## src/rtl/moving_average_filter_if.sv

```systemverilog
`default_nettype none
// ============================================================================
// Module   : moving_average_filter_if
// Purpose  : Sample/result bundle for moving_average_filter. Groups the
//            sample-side controls and the averaged-output side so the filter
//            and its producer/consumer share one connection.
// Signals  : clear         - synchronous history flush (master -> slave)
//            in_valid      - noisy_data qualifies this cycle (master -> slave)
//            noisy_data    - input sample, DATA_W bits (master -> slave)
//            block_mode    - 0 sliding, 1 block/decimated (master -> slave)
//            filtered_data - averaged sample, held between updates (slave -> master)
//            out_valid     - one-cycle strobe on filtered_data update (slave -> master)
//            window_full   - DEPTH samples accepted since reset/clear (slave -> master)
// Revision : 1.0 - initial release
// ============================================================================
interface moving_average_filter_if #(
  parameter int DATA_W = 32
);
  logic              clear;
  logic              in_valid;
  logic [DATA_W-1:0] noisy_data;
  logic              block_mode;
  logic [DATA_W-1:0] filtered_data;
  logic              out_valid;
  logic              window_full;

  modport master (
    output clear, in_valid, noisy_data, block_mode,
    input  filtered_data, out_valid, window_full
  );

  modport slave (
    input  clear, in_valid, noisy_data, block_mode,
    output filtered_data, out_valid, window_full
  );
endinterface
`default_nettype wire

```

## src/rtl/moving_average_filter.sv

```systemverilog
`default_nettype none
// ============================================================================
// Module   : moving_average_filter
// Purpose  : Parametrised moving-average low-pass filter. Keeps a circular
//            window of the last 2^LOG2_DEPTH accepted samples and a running
//            sum; emits the window average either on every accepted sample
//            once the window is primed (sliding) or once per window (block).
// Ports    : clk   - rising-edge clock
//            reset - synchronous, active-high reset
//            bus   - moving_average_filter_if.slave (clear, in_valid,
//                    noisy_data, block_mode in; filtered_data, out_valid,
//                    window_full out)
// Params   : DATA_W     - sample/output width
//            LOG2_DEPTH - log2 of window depth (1..8)
//            SIGNED     - 1 = two's-complement samples, 0 = unsigned
// Revision : 1.0 - initial release
// ============================================================================
module moving_average_filter #(
  parameter int DATA_W     = 32,
  parameter int LOG2_DEPTH = 4,
  parameter int SIGNED     = 0
) (
  input  logic                  clk,
  input  logic                  reset,
  moving_average_filter_if.slave bus
);

  localparam int                    DEPTH    = 1 << LOG2_DEPTH;
  localparam int                    SUM_W    = DATA_W + LOG2_DEPTH;
  localparam logic [LOG2_DEPTH-1:0] PTR_LAST = LOG2_DEPTH'(DEPTH - 1);
  localparam logic [LOG2_DEPTH-1:0] PTR_ONE  = LOG2_DEPTH'(1);

  // State
  logic [DEPTH-1:0][DATA_W-1:0] window_q,    window_d;
  logic [SUM_W-1:0]             sum_q,       sum_d;
  logic [LOG2_DEPTH-1:0]        wr_ptr_q,    wr_ptr_d;
  logic                         primed_q,    primed_d;
  logic [DATA_W-1:0]            filtered_q,  filtered_d;
  logic                         out_valid_q, out_valid_d;

  // Datapath helpers
  logic [DATA_W-1:0] oldest;
  logic [SUM_W-1:0]  oldest_ext;
  logic [SUM_W-1:0]  sample_ext;
  logic [SUM_W-1:0]  next_sum;
  logic              at_last;
  logic              emit;

  // The entry about to be overwritten is the one leaving the window.
  assign oldest = window_q[wr_ptr_q];

  generate
    if (SIGNED != 0) begin : g_sign_ext
      assign oldest_ext = {{LOG2_DEPTH{oldest[DATA_W-1]}}, oldest};
      assign sample_ext = {{LOG2_DEPTH{bus.noisy_data[DATA_W-1]}}, bus.noisy_data};
    end else begin : g_zero_ext
      assign oldest_ext = {{LOG2_DEPTH{1'b0}}, oldest};
      assign sample_ext = {{LOG2_DEPTH{1'b0}}, bus.noisy_data};
    end
  endgenerate

  // Modular add/subtract is identical for signed and unsigned operands once
  // they are extended to the exact sum width.
  assign next_sum = sum_q - oldest_ext + sample_ext;

  assign at_last = (wr_ptr_q == PTR_LAST);

  // Block mode fires once per window; sliding fires once the window has been
  // filled, including on the sample that fills it.
  assign emit = bus.block_mode ? at_last : (primed_q | at_last);

  always_comb begin
    window_d    = window_q;
    sum_d       = sum_q;
    wr_ptr_d    = wr_ptr_q;
    primed_d    = primed_q;
    filtered_d  = filtered_q;
    out_valid_d = 1'b0;

    if (bus.clear) begin
      // A sample presented together with clear is dropped.
      window_d   = '0;
      sum_d      = '0;
      wr_ptr_d   = '0;
      primed_d   = 1'b0;
      filtered_d = '0;
    end else if (bus.in_valid) begin
      window_d[wr_ptr_q] = bus.noisy_data;
      sum_d              = next_sum;
      wr_ptr_d           = wr_ptr_q + PTR_ONE;
      primed_d           = primed_q | at_last;
      if (emit) begin
        // Dividing by DEPTH and truncating to DATA_W keeps exactly the bits
        // [SUM_W-1:LOG2_DEPTH]; the arithmetic/logical distinction only
        // affects fill bits above DATA_W, which are discarded.
        filtered_d  = next_sum[SUM_W-1:LOG2_DEPTH];
        out_valid_d = 1'b1;
      end
    end
  end

  always_ff @(posedge clk) begin
    if (reset) begin
      window_q    <= '0;
      sum_q       <= '0;
      wr_ptr_q    <= '0;
      primed_q    <= 1'b0;
      filtered_q  <= '0;
      out_valid_q <= 1'b0;
    end else begin
      window_q    <= window_d;
      sum_q       <= sum_d;
      wr_ptr_q    <= wr_ptr_d;
      primed_q    <= primed_d;
      filtered_q  <= filtered_d;
      out_valid_q <= out_valid_d;
    end
  end

  assign bus.filtered_data = filtered_q;
  assign bus.out_valid     = out_valid_q;
  assign bus.window_full   = primed_q;

endmodule
`default_nettype wire

```

## src/flat_wrapper.sv

```systemverilog
// flat-port wrapper written by rule: the top's interface ports become plain ports
module moving_average_filter_flat 
#(
  parameter int DATA_W     = 32,
  parameter int LOG2_DEPTH = 4,
  parameter int SIGNED     = 0
)
  (clk, reset, bus_clear, bus_in_valid, bus_noisy_data, bus_block_mode, bus_filtered_data, bus_out_valid, bus_window_full);
  moving_average_filter_if #(.DATA_W(DATA_W)) bus_i ();
  input  logic clk;
  input  logic reset;
  input wire logic [$bits(bus_i.clear)-1:0] bus_clear;
  input wire logic [$bits(bus_i.in_valid)-1:0] bus_in_valid;
  input wire logic [$bits(bus_i.noisy_data)-1:0] bus_noisy_data;
  input wire logic [$bits(bus_i.block_mode)-1:0] bus_block_mode;
  output wire logic [$bits(bus_i.filtered_data)-1:0] bus_filtered_data;
  output wire logic [$bits(bus_i.out_valid)-1:0] bus_out_valid;
  output wire logic [$bits(bus_i.window_full)-1:0] bus_window_full;
  assign bus_i.clear = bus_clear;
  assign bus_i.in_valid = bus_in_valid;
  assign bus_i.noisy_data = bus_noisy_data;
  assign bus_i.block_mode = bus_block_mode;
  assign bus_filtered_data = bus_i.filtered_data;
  assign bus_out_valid = bus_i.out_valid;
  assign bus_window_full = bus_i.window_full;
  moving_average_filter #(.DATA_W(DATA_W), .LOG2_DEPTH(LOG2_DEPTH), .SIGNED(SIGNED)) u_core (.clk(clk), .reset(reset), .bus(bus_i));
endmodule
```

## config.mk

```make
export PLATFORM = asap7
export DESIGN_NAME = moving_average_filter_flat
export DESIGN_NICKNAME = d
export VERILOG_FILES = /design/src/rtl/moving_average_filter_if.sv /design/src/rtl/moving_average_filter.sv /design/src/flat_wrapper.sv
export SDC_FILE = /design/constraint.sdc
export NUM_CORES = 1
export LEC_CHECK = 0
export CORE_MARGIN = 2
export CORE_UTILIZATION = 30
export CORNER = WC
export CTS_CLUSTER_SIZE = 16
export DETAILED_ROUTE_END_ITERATION = 8
export DONT_BUFFER_PORTS = 1
export SLEW_MARGIN = 20
export SYNTH_ARGS = -nofsm -noshare
export SYNTH_HDL_FRONTEND = slang
export SYNTH_SLANG_ARGS = --single-unit
```

## constraint.sdc

```tcl
# times in ps, capacitances in fF
create_clock -name clk -period 1390 [get_ports clk]
set_input_delay 139 -clock clk [delete_from_list [all_inputs] [get_ports clk]]
set_output_delay 139 -clock clk [all_outputs]
set_load 10 [all_outputs]
```

==> results of run 1 <==
per-layer routing:
layer,up-vias,global-route usage
M1,11288,-
M2,17575,0.1603
M3,1812,0.1308
M4,129,0.01539
M5,2,0.01149
M6,0,0
M7,-,0
Yosys cell counts (all sizes together):
cell / n / area share
OA22: 78 / 0.024
AO21: 219 / 0.040
DFFHQN: 586 / 0.36
XOR2: 37 / 0.012
BUF: 871 / 0.13
OR5: 1 / 0.00024
INV: 259 / 0.024
NOR2: 34 / 0.0062
AO32: 20 / 0.0049
FA: 32 / 0.014
OAI22: 8 / 0.0024
AO22: 3 / 0.00082
AO221: 4 / 0.0012
XNOR2: 28 / 0.0096
OA31: 3 / 0.0014
OR3: 87 / 0.016
OAI21: 13 / 0.0032
AND3: 49 / 0.0090
OR4: 8 / 0.0017
OR2: 28 / 0.0051
NAND2: 595 / 0.11
NAND3: 5 / 0.0017
MAJ: 35 / 0.0096
OA21: 77 / 0.016
AND5: 2 / 0.00049
AOI211: 1 / 0.00037
AOI21: 12 / 0.0029
AND2: 99 / 0.018
AND4: 17 / 0.0037
OA211: 702 / 0.17
cell usage in the layout (no fill, tap or decap), types with 16 or more instances in the layout:
cell      instances
BUFx2            51
OR3x1            87
OR2x2            28
XNOR2x2          22
OA22x2           78
AO32x1           20
INVx1           256
BUFx3            16
AND3x1           49
FAx1             32
XOR2x2           37
AO21x1          219
AND4x1           16
DFFHQNx1        582
OA21x2           77
NOR2x1           34
BUFx16f          44
OA211x2         702
MAJx2            35
AND2x2           99
NAND2x1         595
power by group:
group          internal, W  leakage (nW)  switching [W]
registers         0.000401          1480     0.00000325
clock network     0.000167           306       0.000140
logic            0.0000716          4340      0.0000770
total             0.000639          6120       0.000220
critical path, delay by kind of cell (launching register included):
family	cells	cell delay [ps]
fa+ha+maj	3	300
flops	1	140
buf+inv	1	126
xor+xnor	1	53
compound gates	11	501
simple gates	1	26
metrics by stage:
step / setup slack, ps / power [W] / utilization / hold slack (ps)
2_1_floorplan: 207.6 / 0.0005597 / - / 94.80
3_3_place_gp: 214.7 / 0.0005677 / 0.2727 / 97.67
3_5_place_dp: 209.5 / 0.0005683 / 0.2731 / 98.41
4_1_cts: 203.2 / 0.0008665 / 0.2821 / 10.93
5_1_grt: 151.3 / 0.0008865 / 0.2841 / 15.10
6_report: 196.5 / 0.0008655 / 0.2841 / 26.07
path summary, 6_finish.rpt:
path | startpoint | endpoint | slack [ps]
setup / recovery | u_core.wr_ptr_q[1]$_SDFFE_PP0P_ | u_core.bus.filtered_data[26]$_SDFFE_PP0P_ | 197
hold / removal | bus_noisy_data[3] | u_core.window_q[163]$_SDFFE_PP0P_ | 26
setup reg to reg | u_core.wr_ptr_q[1]$_SDFFE_PP0P_ | u_core.bus.filtered_data[26]$_SDFFE_PP0P_ | 197
hold reg to reg | u_core.bus.filtered_data[8]$_SDFFE_PP0P_ | u_core.bus.filtered_data[8]$_SDFFE_PP0P_ | 100
layout make-up:
cell class | instances | share of cell area
inverter | 259 | 0.02537
multi-input combinational | 2197 | 0.5159
clock buffer | 53 | 0.03150
timing repair buffer | 90 | 0.02258
clock inverter | 1 | 0.0003244
tap | 368 | 0.02388
sequential | 586 | 0.3804
state kept, by name, indices dropped and copies added (netlist names):
name	count
u_core.wr_ptr_q	4
u_core.window_q	512
u_core.bus.window_full	1
u_core.bus.filtered_data	32
u_core.bus.out_valid	1
u_core.sum_q	36
logic make-up (layout without fill, tap and decap cells):
| kind of cell | Yosys count | in the layout | synth area share |
|---|---|---|---|
| buffers and inverters | 1130 | 403 | 0.1570 |
| AO/OA/AOI/OAI | 1140 | 1140 | 0.2689 |
| XOR/XNOR | 65 | 65 | 0.02200 |
| flip-flops | 586 | 586 | 0.3576 |
| adder cells (fa/ha/maj) | 67 | 67 | 0.02328 |
| AND/OR/NAND/NOR | 925 | 925 | 0.1711 |
==> reports/metrics.csv, run 1 <==
metric,value,unit
cts_hold_buf,0,
seq_area_frac_synth,0.3576,
synth.net_count,3982,
setup-tns-final,0,ps
wl_m4,1045,um
cts_tree,done,
fill_cells,6699,
grt_max_degree,134,
worstSetupPathType,reg -> reg,
ctsResizeCount,0,
fin_crit_sh,0.8586,
max_freq,837.9,MHz
clock-sinks,586,
vias,30806,
hold-path-cell-count,1,
drv_slew,0,
die-area,0.001928,mm2
grt_use_total,0.06558,
root_buffer,BUFx8,
coreArea,0.001582,mm2
place_area,431.9,um2
fin_skew,15.27,ps
first_iter_violations,799,
die_h,43.91,um
cp-end-kind,flip-flop,
syn_avg_cell_area,0.1221,um2
antenna_cells,0,
hold_path_class,in -> reg,
yosysWarnings,1,
ys_ff_latch,586,
grt_pass1_vias,26589,
start_util,0.3021,
dp_cells,3486,
drt-wirelength-per-cell,3.115,um
layout-drive-gt1-share,0.3870,
remaining_drc_errors,0,
r2r_cells,17,
cpMaxStageDelayCell,FAx1,
dp_hpwl,6713,um
fin_area,449.4,um2
vdd.ir_drop.worst,0.0008579,V
ios,71,
status,finished clean,
path_cells,BUFx3 -> NAND2x1 -> OA211x2 -> OA21x2 -> AO21x1 -> AO21x1 -> FAx1 -> MAJx2 -> MAJx2 -> AO21x1 -> OA211x2 -> OAI21x1 -> OAI21x1 -> AO21x1 -> AO221x1 -> XOR2x2 -> OA211x2,
crit_top_cell,AO21x1,
cp.required,1500,ps
worstPathArrival,1304,ps
final_cells,3554,
post_drt_via_cell_ratio,8.668,
place_congestion,0.5455,
insertion_delay,142,ps
worst-path-max-fanout,48,
clk_pin_slew,21,ps
antenna_left,0,
ctsLongestPathBuffers,3,
syn2layout_area_growth,-5.935,%
synth.distinct_cells,34,
wl_m2,4495,um
io_buffers,0,
maxCapViolations,0,
final_hold_viol_count,0,
cts_made_buffers,42,
first_pass_iters,6,
nets,3245,
dr_wl_m3,5267,um
cpPeakStageDelay,179,ps
h-tree-depth,2,
overflow,0,
fp-row-count,147,
multi_input_area,231.9,um2
grt_pass1_wl,16240,um
leakagePower,6122,nW
post-cts-setup-buffers,0,
final-seq-area,171.0,um2
final.min_clock_period,1193,ps
die_w,43.91,um
setup_viol,0,
netlist_instances,3913,
rsz0062_at_grt,no,
wl,11070,um
startpoint_type,flip-flop,
worst_slew_pin_slew,248.0,ps
synth_area,477.8,um2
slew_headroom,0.2251,
power_density,1926,mW/mm2
No activity file was read; power rests on OpenSTA's default activity.
==> run 2, diff against run 1 <==
Settings changed: PLACE_DENSITY set to 0.44.
==> run 2 against run 1 <==
Register-to-register slack worse by 19 ps; hold slack lost 6.9 ps; routed wire length grew 14%; clock power increased by 2%; largest power group unchanged.
==> reports/metrics.csv, run 2 (same netlist as run 1, synthesis figures left out) <==
metric,value,unit
final.min_clock_period,1213,ps
start_util,0.3021,
syn2layout_area_growth,-5.740,%
intPower,0.0006405,W
status,finished clean,
fin_crit_sh,0.8725,
crit_top_cell,AO21x1,
cpPeakStageDelay,126,ps
die-area,0.001928,mm2
worst-path-max-fanout,66,
clock-sinks,586,
leakagePower,6142,nW
power_frac_comb,0.177,
startpoint,u_core.wr_ptr_q[1]$_SDFFE_PP0P_,
post-cts-setup-buffers,0,
nets,3248,
cpMaxStageDelayCell,BUFx5,
wl_m2,5685,um
min-delay-start,bus_in_valid,
cp.required,1504,ps
finalPower,0.0008738,W
post_drt_via_cell_ratio,8.705,
wl_m4,711,um
grt_use_total,0.07479,
fp-row-count,147,
rsz0062_at_grt,no,
maxCapViolations,0,
io_buffers,0,
grt_pass1_vias,26571,
setup_viol,0,
dr_wl_m3,5954,um
place_congestion,0.5377,
p_switching,0.0002272,W
drt-wirelength-per-cell,3.527,um
antenna_left,0,
die_w,43.91,um
layout-drive-gt1-share,0.3897,
wl,12570,um
dp_hpwl,7525,um
vdd.ir_drop.worst,0.0007379,V
power_density,1940,mW/mm2
regMostFlops,u_core.window_q,
startpoint_type,flip-flop,
die_h,43.91,um
fin_skew,14.73,ps
first_iter_violations,867,
hold_path_class,in -> reg,
path_cells,BUFx5 -> BUFx5 -> NAND2x1 -> OA211x2 -> OR3x1 -> AND3x1 -> AO21x1 -> FAx1 -> AND2x2 -> AO21x1 -> AO21x1 -> OA211x2 -> OAI21x1 -> OAI21x1 -> AO21x1 -> AO221x1 -> XOR2x2 -> OA211x2,
final_hold_viol_count,0,
max_freq,824.5,MHz
remaining_drc_errors,0,
ios,71,
worstPathArrival,1326,ps
ctsLongestPathBuffers,3,
insertion_delay,145,ps
slew_headroom,0.2334,
antenna_cells,0,
worstSetupPathType,reg -> reg,
setup-tns-final,0,ps
final_cell_mix,"OA211x2 (702), NAND2x1 (595), DFFHQNx1 (582)",
h-tree-depth,2,
clk_pin_slew,21,ps
drv_slew,0,
cts_tree,done,
worst_slew_pin_slew,245.3,ps
largest_reg_flops,512,
cp_top_family,compound AO/OA/AOI/OAI gates,
coreArea,0.001582,mm2
first_pass_iters,4,
fill_cells,6925,
p_sw_frac,0.2600,
overflow,0,
grt_max_degree,136,
mostFrequentLayoutCell,OA211x2,
seqPwrFrac,0.464,
place_area,432.6,um2
vias,31032,
worstReg2RegStart,u_core.wr_ptr_q[1]$_SDFFE_PP0P_,
grt_pass1_wl,17770,um
cp-end-kind,flip-flop,
cts_made_buffers,42,
fin_area,450.4,um2
root_buffer,BUFx8,
crit_buf_inv,2,
pwr-share-clk,0.359,
run 2: cell types whose count changed in the layout (fill, tap and decap cells not counted):
cell     previous run  this run
NOR2x1             34        33
INVx2               1         2
INVx3               2         1
BUFx4f              2         1
BUFx2              51        61
BUFx10              4         5
INVx1             256       255
BUFx3              16        11
INVx4               0         1
NOR2x2              0         1
BUFx16f            44        41
BUFx12f             0         2
BUFx5               7        11
BUFx6f             13        16
run 2: cell type report:
cell class | instances | area (um2) | area share
clock buffers | 61 | 14.55 | 0.03231
clock inverters | 1 | 0.1458 | 0.0003237
inverters | 259 | 11.43 | 0.02538
well taps | 368 | 10.73 | 0.02383
repair buffers | 93 | 10.60 | 0.02354
multi-input cells | 2197 | 231.9 | 0.5150
flip-flops and latches | 586 | 171.0 | 0.3796
run 2: final timing paths:
kind | to | slack [ps] | depth (start not counted)
hold reg to reg | u_core.bus.filtered_data[8]$_SDFFE_PP0P_ | 99 | 2
setup reg to reg | u_core.bus.filtered_data[26]$_SDFFE_PP0P_ | 177 | 18
setup / recovery | u_core.bus.filtered_data[26]$_SDFFE_PP0P_ | 177 | 18
hold / removal | u_core.sum_q[12]$_SDFFE_PP0P_ | 19 | 2
run 2: what timing repair did:
action / 4_1_cts / 5_1_grt
endpoints found under the setup margin: 0 / 0
endpoints found under the hold margin: 1 / 0
gates resized for setup: 0 / 0
hold buffers: 1 / 0
run 2: per-layer routing:
layer  track usage  share of wire  up-vias
M7               0              0        -
M6               0              0        0
M5         0.01040          0.018        0
M4         0.01267          0.057      104
M3          0.1480           0.47     1350
M2          0.1911           0.45    18275
M1               -              -    11303
run 2: through the flow:
step	util	hold slack (ps)	std cells	worst slack (ps)
floorplan	-	94.80	3913	207.6
global placement	0.2733	98.14	3487	203.2
detailed placement	0.2735	98.37	3490	195.1
CTS	0.2828	4.333	3553	185.7
global route	0.2847	3.156	3565	133.9
finish	0.2847	19.18	3565	177.2
run 2: power groups by stage:
stage          combinational, W  clock [W]  sequential, W
2_1_floorplan          0.000143          0       0.000417
3_3_place_gp           0.000155          0       0.000418
3_5_place_dp           0.000155          0       0.000418
4_1_cts                0.000155   0.000318       0.000405
5_1_grt                0.000163   0.000331       0.000405
6_report               0.000155   0.000314       0.000405
==> run 3, diff against run 2 <==
--- a/config.mk
+++ b/config.mk
@@ -13,4 +13,5 @@
 export DONT_BUFFER_PORTS = 1
 export PLACE_DENSITY = 0.44
+export RECOVER_POWER = 100
 export SLEW_MARGIN = 20
 export SYNTH_ARGS = -nofsm -noshare
==> constraint.sdc (replaced) <==
# times in ps, capacitances in fF
create_clock -name clk -period 1390 [get_ports clk]
set_input_delay 278 -clock clk [delete_from_list [all_inputs] [get_ports clk]]
set_output_delay 278 -clock clk [all_outputs]
set_load 10 [all_outputs]
==> run 3 against run 2 <==
The run now ends with max-slew violations unresolved; first-iteration DRC count fell by 11%; core utilization fell by 0.16 points; global-route usage barely moved; largest power group unchanged; highest routed layer unchanged.
==> reports/metrics.csv, run 3 (same netlist as run 1, synthesis figures left out) <==
metric,value,unit
status,finished with violations,
failed_checks,max-slew violations,
fin_crit_sh,0.9136,
root_buffer,BUFx8,
worstPathArrival,1396,ps
wl,12510,um
power_density,1929,mW/mm2
final.min_clock_period,1270,ps
grt_use_total,0.07440,
coreArea,0.001582,mm2
mostFrequentLayoutCell,OA211x2,
rsz0062_at_grt,no,
pwr-share-clk,0.352,
place_area,433.0,um2
place_congestion,0.5365,
first_iter_violations,773,
regMostFlops,u_core.window_q,
first_pass_iters,4,
worst_slew_pin_slew,445.8,ps
cts_made_buffers,42,
h-tree-depth,2,
final-seq-area,170.9,um2
dp_cells,3496,
finalPower,0.0008641,W
setup_viol,0,
intPower,0.0006317,W
cp.required,1516,ps
start_util,0.3021,
startpoint_type,flip-flop,
grt_pass1_wl,17700,um
p_switching,0.0002263,W
dp_hpwl,7652,um
setup-tns-final,0,ps
nets,3257,
ios,71,
pre_cts_slack,198.0,ps
clock-sinks,586,
multi_input_area,231.9,um2
hold_path_class,reg -> reg,
die_h,43.91,um
post-cts-setup-buffers,0,
remaining_drc_errors,0,
fill_cells,7005,
post_drt_via_cell_ratio,8.636,
max_freq,787.5,MHz
drv_slew,243,
ctsResizeCount,0,
syn2layout_area_growth,-6.268,%
final_hold_viol_count,0,
worstSetupPathType,reg -> reg,
ctsLongestPathBuffers,3,
cts_hold_buf,0,
fp-row-count,147,
maxCapViolations,0,
p_sw_frac,0.2619,
overflow,0,
vdd.ir_drop.worst,0.0008262,V
grt_pass1_vias,26576,
worst-path-max-fanout,22,
cp-end-kind,flip-flop,
grt_max_degree,138,
fin_area,447.8,um2
final_cell_mix,"OA211x2 (702), NAND2x1 (595), DFFHQNx1 (584)",
cts_tree,done,
slew_headroom,-0.3931,
die-area,0.001928,mm2
final_cells,3566,
antenna_cells,0,
vias,30796,
insertion_delay,148,ps
io_buffers,0,
fin_ws,120.1,ps
leakagePower,6040,nW
antenna_left,0,
clk_pin_slew,21,ps
power_frac_comb,0.179,
die_w,43.91,um
layout-drive-gt1-share,0.3887,
largest_reg_flops,512,
seqPwrFrac,0.469,
drt-wirelength-per-cell,3.509,um
fin_skew,17.96,ps
==> run 3: per-layer routing <==
metal | vias to the layer above | track usage | wire [um]
M1 | 11314 | - | -
M2 | 18091 | 0.1873 | 5581
M3 | 1276 | 0.1462 | 5876
M4 | 115 | 0.01623 | 809
M5 | 0 | 0.01109 | 244
M6 | 0 | 0 | 0
M7 | - | 0 | 0
==> run 3: power by group through the flow <==
stage | registers (W) | clock network, W | logic (W)
2_1_floorplan | 0.000417 | 0 | 0.000143
3_3_place_gp | 0.000418 | 0 | 0.000155
3_5_place_dp | 0.000417 | 0 | 0.000155
4_1_cts | 0.000405 | 0.000309 | 0.000155
5_1_grt | 0.000405 | 0.000321 | 0.000163
6_report | 0.000405 | 0.000304 | 0.000155
==> run 3: path summary, 6_finish.rpt <==
| path | slack (ps) | from | cells after the start | to |
|---|---|---|---|---|
| worst max-delay path | 120 | u_core.wr_ptr_q[3]$_SDFFE_PP0P_ | 16 | u_core.bus.filtered_data[23]$_SDFFE_PP0P_ |
| worst min-delay path | 100 | u_core.bus.filtered_data[8]$_SDFFE_PP0P_ | 2 | u_core.bus.filtered_data[8]$_SDFFE_PP0P_ |
| worst max register to register | 120 | u_core.wr_ptr_q[3]$_SDFFE_PP0P_ | 16 | u_core.bus.filtered_data[23]$_SDFFE_PP0P_ |
| worst min register to register | 100 | u_core.bus.filtered_data[8]$_SDFFE_PP0P_ | 2 | u_core.bus.filtered_data[8]$_SDFFE_PP0P_ |
==> run 3: metrics by stage <==
stage	utilization	hold slack, ps
3_3_place_gp	0.2732	98.97
4_1_cts	0.2826	99.97
3_5_place_dp	0.2737	97.24
5_1_grt	0.2831	104.0
6_report	0.2831	99.89
2_1_floorplan	-	94.80
==> run 3: critical path, stage by stage, from the launching register on <==
cell,delay (ps)
DFFHQNx1,203
NOR2x1,187
BUFx2,101
OA211x2,76
OR3x1,54
FAx1,119
BUFx2,49
BUFx2,34
BUFx2,33
XOR2x2,67
NAND3x1,34
OR3x1,54
OR3x1,44
AO21x1,41
AND2x2,51
XNOR2x1,40
OA211x2,51
==> run 3: cell type report <==
| class | instances | area share |
|---|---|---|
| Multi-Input combinational cell | 2197 | 0.5179 |
| Clock buffer | 53 | 0.03044 |
| Timing Repair Buffer | 102 | 0.01973 |
| Sequential cell | 586 | 0.3817 |
| Clock inverter | 1 | 0.0008465 |
| Inverter | 259 | 0.02546 |
| Tap cell | 368 | 0.02396 |
